`config.mk`:
```
export PLATFORM = asap7
export DESIGN_NAME = traffic_slot_memory
export DESIGN_NICKNAME = d
export VERILOG_FILES = /design/src/rtl/traffic_slot_memory.sv
export SDC_FILE = /design/constraint.sdc
export NUM_CORES = 2
export LEC_CHECK = 0
export BUFFER_PORTS_ARGS = -buffer_cell BUFx3_ASAP7_75t_R
export CAP_MARGIN = 5
export CORE_UTILIZATION = 25
export CORNER = TC
export CTS_BUF_LIST = BUFx4_ASAP7_75t_R
export DETAILED_ROUTE_END_ITERATION = 10
export MAX_ROUTING_LAYER = M5
export PLACE_DENSITY = 0.46
export SYNTH_ARGS = -nofsm -noshare
export SYNTH_HDL_FRONTEND = slang
export SYNTH_SLANG_ARGS = --single-unit
```
`constraint.sdc`:
```
# times in ps, capacitances in fF
create_clock -name clk -period 1590 [get_ports clk]
set_input_delay 79.5 -clock clk [delete_from_list [all_inputs] [get_ports clk]]
set_output_delay 79.5 -clock clk [all_outputs]
set_load 1 [all_outputs]
```
`src/rtl/traffic_slot_memory.sv`:
```
// Per-slot traffic store: live count/rank arrays with saturating accumulate, a registered read
// port, whole-array rank load and a snapshot dump streamed over valid/ready.
module traffic_slot_memory #(
  parameter int unsigned NUM_SLOTS = 24,
  parameter int unsigned DATA_W    = 15,
  parameter int unsigned RANK_W    = 5,
  localparam int unsigned SLOT_W   = (NUM_SLOTS > 1) ? $clog2(NUM_SLOTS) : 1
) (
  input  logic                          clk,
  input  logic                          reset,
  input  logic                          acc_valid,
  input  logic                          acc_mode,
  input  logic [SLOT_W-1:0]             acc_slot,
  input  logic [DATA_W-1:0]             acc_data,
  input  logic                          rank_wr,
  input  logic [NUM_SLOTS*RANK_W-1:0]   rank_data,
  input  logic [SLOT_W-1:0]             rd_slot,
  output logic [DATA_W-1:0]             rd_data,
  input  logic                          dump_start,
  output logic                          dump_busy,
  output logic                          dump_valid,
  input  logic                          dump_ready,
  output logic [SLOT_W-1:0]             dump_slot,
  output logic [DATA_W-1:0]             dump_data,
  output logic [RANK_W-1:0]             dump_rank,
  output logic                          sat_flag,
  output logic                          err_flag
);

  typedef enum logic [1:0] {StIdle, StLoad, StStream} dump_state_e;

  localparam logic [SLOT_W:0]   NumSlotsExt = (SLOT_W + 1)'(NUM_SLOTS);
  localparam logic [SLOT_W-1:0] LastSlot    = SLOT_W'(NUM_SLOTS - 1);
  localparam logic [DATA_W-1:0] CountMax    = '1;

  logic [DATA_W-1:0] cnt_q       [NUM_SLOTS];
  logic [DATA_W-1:0] cnt_d       [NUM_SLOTS];
  logic [RANK_W-1:0] rank_q      [NUM_SLOTS];
  logic [RANK_W-1:0] rank_d      [NUM_SLOTS];
  logic [DATA_W-1:0] snap_cnt_q  [NUM_SLOTS];
  logic [RANK_W-1:0] snap_rank_q [NUM_SLOTS];

  logic [DATA_W-1:0] rd_data_q;
  logic              sat_q, sat_d;
  logic              err_q, err_d;
  dump_state_e       state_q, state_d;
  logic [SLOT_W-1:0] idx_q, idx_d;
  logic              snap_load;

  logic              acc_in_range;
  logic              rd_in_range;
  logic [DATA_W-1:0] acc_cur;
  logic [DATA_W:0]   acc_sum;
  logic [DATA_W-1:0] acc_result;

  assign acc_in_range = {1'b0, acc_slot} < NumSlotsExt;
  assign rd_in_range  = {1'b0, rd_slot} < NumSlotsExt;

  // Live array next state; the snapshot copies this so a same-cycle update lands in the dump.
  always_comb begin
    cnt_d   = cnt_q;
    rank_d  = rank_q;
    sat_d   = sat_q;
    err_d   = err_q;
    acc_cur = '0;
    if (acc_in_range) begin
      acc_cur = cnt_q[acc_slot];
    end
    acc_sum    = {1'b0, acc_cur} + {1'b0, acc_data};
    acc_result = acc_data;
    if (acc_mode) begin
      acc_result = acc_sum[DATA_W] ? CountMax : acc_sum[DATA_W-1:0];
    end
    if (acc_valid) begin
      if (acc_in_range) begin
        cnt_d[acc_slot] = acc_result;
        sat_d           = sat_q | (acc_mode & acc_sum[DATA_W]);
      end else begin
        err_d = 1'b1;
      end
    end
    if (rank_wr) begin
      for (int i = 0; i < NUM_SLOTS; i++) begin
        rank_d[i] = rank_data[i*RANK_W +: RANK_W];
      end
    end
  end

  always_comb begin
    state_d   = state_q;
    idx_d     = idx_q;
    snap_load = 1'b0;
    unique case (state_q)
      StIdle: begin
        if (dump_start) begin
          state_d = StLoad;
        end
      end
      StLoad: begin
        snap_load = 1'b1;
        idx_d     = '0;
        state_d   = StStream;
      end
      StStream: begin
        if (dump_ready) begin
          if (idx_q == LastSlot) begin
            state_d = StIdle;
          end else begin
            idx_d = idx_q + SLOT_W'(1);
          end
        end
      end
      default: state_d = StIdle;
    endcase
  end

  always_ff @(posedge clk) begin
    if (reset) begin
      for (int i = 0; i < NUM_SLOTS; i++) begin
        cnt_q[i]       <= '0;
        rank_q[i]      <= '0;
        snap_cnt_q[i]  <= '0;
        snap_rank_q[i] <= '0;
      end
      rd_data_q <= '0;
      sat_q     <= 1'b0;
      err_q     <= 1'b0;
      state_q   <= StIdle;
      idx_q     <= '0;
    end else begin
      cnt_q  <= cnt_d;
      rank_q <= rank_d;
      if (snap_load) begin
        snap_cnt_q  <= cnt_d;
        snap_rank_q <= rank_d;
      end
      // Reads the pre-update array, so a same-cycle write is not forwarded.
      rd_data_q <= rd_in_range ? cnt_q[rd_slot] : '0;
      sat_q     <= sat_d;
      err_q     <= err_d;
      state_q   <= state_d;
      idx_q     <= idx_d;
    end
  end

  assign rd_data    = rd_data_q;
  assign sat_flag   = sat_q;
  assign err_flag   = err_q;
  assign dump_busy  = (state_q != StIdle);
  assign dump_valid = (state_q == StStream);
  assign dump_slot  = idx_q;
  assign dump_data  = snap_cnt_q[idx_q];
  assign dump_rank  = snap_rank_q[idx_q];

endmodule
```
==> metrics.csv <==
metric,value,unit
status,completed,
pre-CTS WS,639.9,ps
Chip Height,58.34,µm
GR Layer Usage M2,0.2119,
CP Data Arrival Time,1028,ps
GRT Util Overall,0.1166,
Mean Syn Cell Area,0.1227,µm²
RSZ-0062 raised after global routing,false,
routability congestion estimate,0.6275,
Critical Path Max Stage Delay,106,ps
Hold/Removal Path Class,in2reg,
number of routed nets with antenna violations,0,
Root Buffer,BUFx4,
fmax,1131,MHz
layout cell share with drive strength beyond 1,0.3690,
M4 WL,2.160,mm
Pwr Density,2045,nW/µm²
mapped cell area,793.6,µm²
Worst EP required,1734,ps
Area Growth Syn to Fin,8.196,%
CTS buffer count,194,
Clock transition at path regs,17,ps
Site Rows,208,
setup ws final,705.9,ps
main combinational cell family by area after synthesis,compound AO/OA/AOI/OAI gates,
post-synthesis simple-gate area fraction,0.2178,
ANT cells,0,
GRT M3 Usage,0.1827,
Synth async-reset ratio,0,
DRC viols,0,
"Seq/Total Area, Yosys",0.3616,
Final Critical Period,884.1,ps
setup tns final,0,ps
P_leak,783.0,nW
synthesized net count,6620,
worst-path cell chain,BUFx10 -> BUFx10 -> BUFx24 -> BUFx3 -> OA211x2 -> OA21x2 -> OR4x1 -> AO221x1 -> OR2x2 -> MAJx2 -> AO22x2 -> AO211x2 -> OR4x1 -> OA211x2 -> BUFx3 -> AO21x1 -> OA211x2,
post-synthesis compound-gate area fraction,0.3242,
area share of fa/ha/maj cells after synthesis,0.001911,
number of synthesized register bits,984,
DRT Wirelength,26.39,mm
H-tree depth,4,
final instance area,858.6,µm²
core area,3160,µm²
routed wl M3,12.63,mm
XOR/XNOR Fraction of Synth Area,0.004648,
via/cell ratio,8.181,
Final Setup Violations,0,
WL/cell,3.479,µm
Setup Skew,24.46,ps
clock latency on the worst-skew pair,161,ps
top_reg_cell synth,DFFHQNx1,
CP max FO,73,
largest net degree at the start of global routing,143,
die area,3404,µm²
vias in the first global route,55250,
global-route M4 utilization,0.02279,
startpoint types,input port,
Clock Path Buffers,4,
Initial Util,0.2511,
"delay-heaviest family, CP",compound AO/OA/AOI/OAI gates,
synth warn,1,
grt ovf,0,
Routed M2 length,10.86,mm
Setup CP Type,in2reg,
port bufs,195,
slew margin rel.,0.0002245,
max-cap viol count,0,
number of iterations in the first detailed-routing pass,4,
initial DRC count,1418,
routed via count,62060,
die width,58.34,µm
# clock sinks,984,
Crit path top cell by count,OA211x2,
crit end category,flip-flop,
CP Buf/Inv Count,5,
Layout Nets,6973,
final period utilization,0.5560,
first-pass GRT wire length,36.70,mm
critical path's slowest cell,BUFx3,
DP Area,791.2,µm²
IO Count,196,
Final Slew Violations,0,
Worst-Margin Slew,319.9,ps
maximum vdd drop,0.0005038,V
synth unique cells,47,
TritonCTS clock tree,built,
Post-Synthesis Cells,6467,
Post-CTS Setup Inserts,0,
final hold violation count,0,
busiest metal layer after global routing,M2,
Post-DP HPWL,16.30,mm
timing repair:
action | in CTS | in global routing
endpoints found under the hold margin | 303 | 0
resized for setup | 0 | 0
hold buffers | 468 | 0
Yosys cell counts (all sizes together), types with 30 or more instances:
library cell	number	area (µm²)
AND2	274	23.97
AND3	68	5.949
AND4	30	3.062
AO21	787	68.85
AO22	30	3.951
AOI21	314	36.62
AOI211	75	13.12
BUF	609	48.16
DFFHQN	984	286.9
INV	527	23.15
NAND2	850	75.47
NOR2	481	42.08
OA21	308	31.43
OA211	730	85.15
OAI21	34	3.966
OR2	64	5.599
OR3	165	14.43
sequential cells by signal (all words and copies together), names as in the netlist:
name	cells
cnt_q	360
snap_cnt_q	360
rank_q	120
snap_rank_q	120
rd_data	15
dump_slot	5
state_q	2
err_flag	1
sat_flag	1
stage by stage:
step / instances / total power, mW / hold slack [ps] / utilization
floorplan: 6467 / 1.087 / 55.05 / -
global placement: 6779 / 1.136 / 56.81 / 0.2504
detailed placement: 6779 / 1.137 / 56.60 / 0.2504
CTS: 7583 / 1.763 / 0.01321 / 0.2713
global route: 7586 / 1.812 / 1.306 / 0.2717
finish: 7586 / 1.756 / 22.61 / 0.2717
path summary, 6_finish.rpt:
kind	start	end	slack, ps	cells past startpoint
max	acc_slot[1]	snap_cnt_q[104]$_SDFFE_PP0P_	706	17
min	rank_data[82]	rank_q[37]$_SDFF_PP0_	23	7
max reg2reg	cnt_q[256]$_SDFF_PP0_	snap_cnt_q[104]$_SDFFE_PP0P_	837	18
min reg2reg	cnt_q[37]$_SDFF_PP0_	snap_cnt_q[37]$_SDFFE_PP0P_	56	2
cells in the final DEF (no fill, tap or decap), types with 19 or more instances in the layout:
| cell type | Yosys | routed |
|---|---|---|
| AND3x1 | 68 | 68 |
| INVx1 | 522 | 516 |
| DFFHQNx1 | 984 | 981 |
| NAND2x2 | 19 | 19 |
| AOI221x1 | 25 | 25 |
| BUFx3 | 26 | 274 |
| AO32x1 | 24 | 24 |
| AO22x1 | 29 | 27 |
| AND4x1 | 30 | 30 |
| AOI211x1 | 75 | 75 |
| OAI21x1 | 34 | 34 |
| AO21x1 | 787 | 787 |
| OA211x2 | 730 | 730 |
| OR2x2 | 64 | 64 |
| AND2x2 | 274 | 274 |
| AOI21x1 | 314 | 314 |
| BUFx2 | 550 | 468 |
| BUFx4 | 1 | 278 |
| NAND2x1 | 831 | 831 |
| NOR2x1 | 481 | 481 |
| OR3x1 | 165 | 165 |
| INVx2 | 4 | 54 |
| OA21x2 | 308 | 308 |
area by class of cell:
type / count / area, µm²
clock inverter: 59 / 3.689
inverter: 527 / 23.31
tap: 626 / 18.25
timing repair buffer: 766 / 62.71
multi-input combinational: 4347 / 435.4
fill: 14320 / 2301
clock buffer: 277 / 28.27
sequential: 984 / 287.0
logic make-up (layout without fill, tap and decap cells):
group | Yosys count | after routing
xor+xnor | 23 | 23
flops | 984 | 984
compound gates | 2362 | 2362
buf+inv | 1136 | 1629
simple gates | 1951 | 1951
fa+ha+maj | 11 | 11
layer usage:
| metal | part of all wire | vias to the layer above |
|---|---|---|
| M1 | - | 22790 |
| M2 | 0.41 | 35520 |
| M3 | 0.48 | 3268 |
| M4 | 0.082 | 477 |
| M5 | 0.028 | 0 |
| M6 | 0 | 0 |
| M7 | 0 | - |
tightest hold or removal path: cells and delay by family:
family | cells | cell delay [ps]
buffers and inverters | 4 | 64
AO/OA/AOI/OAI | 1 | 19
AND/OR/NAND/NOR | 2 | 17
power breakdown:
group	internal, mW	switching [mW]
sequential	0.783	0.0197
clock	0.317	0.305
combinational	0.146	0.184
No activity file was read; power rests on OpenSTA's default activity.
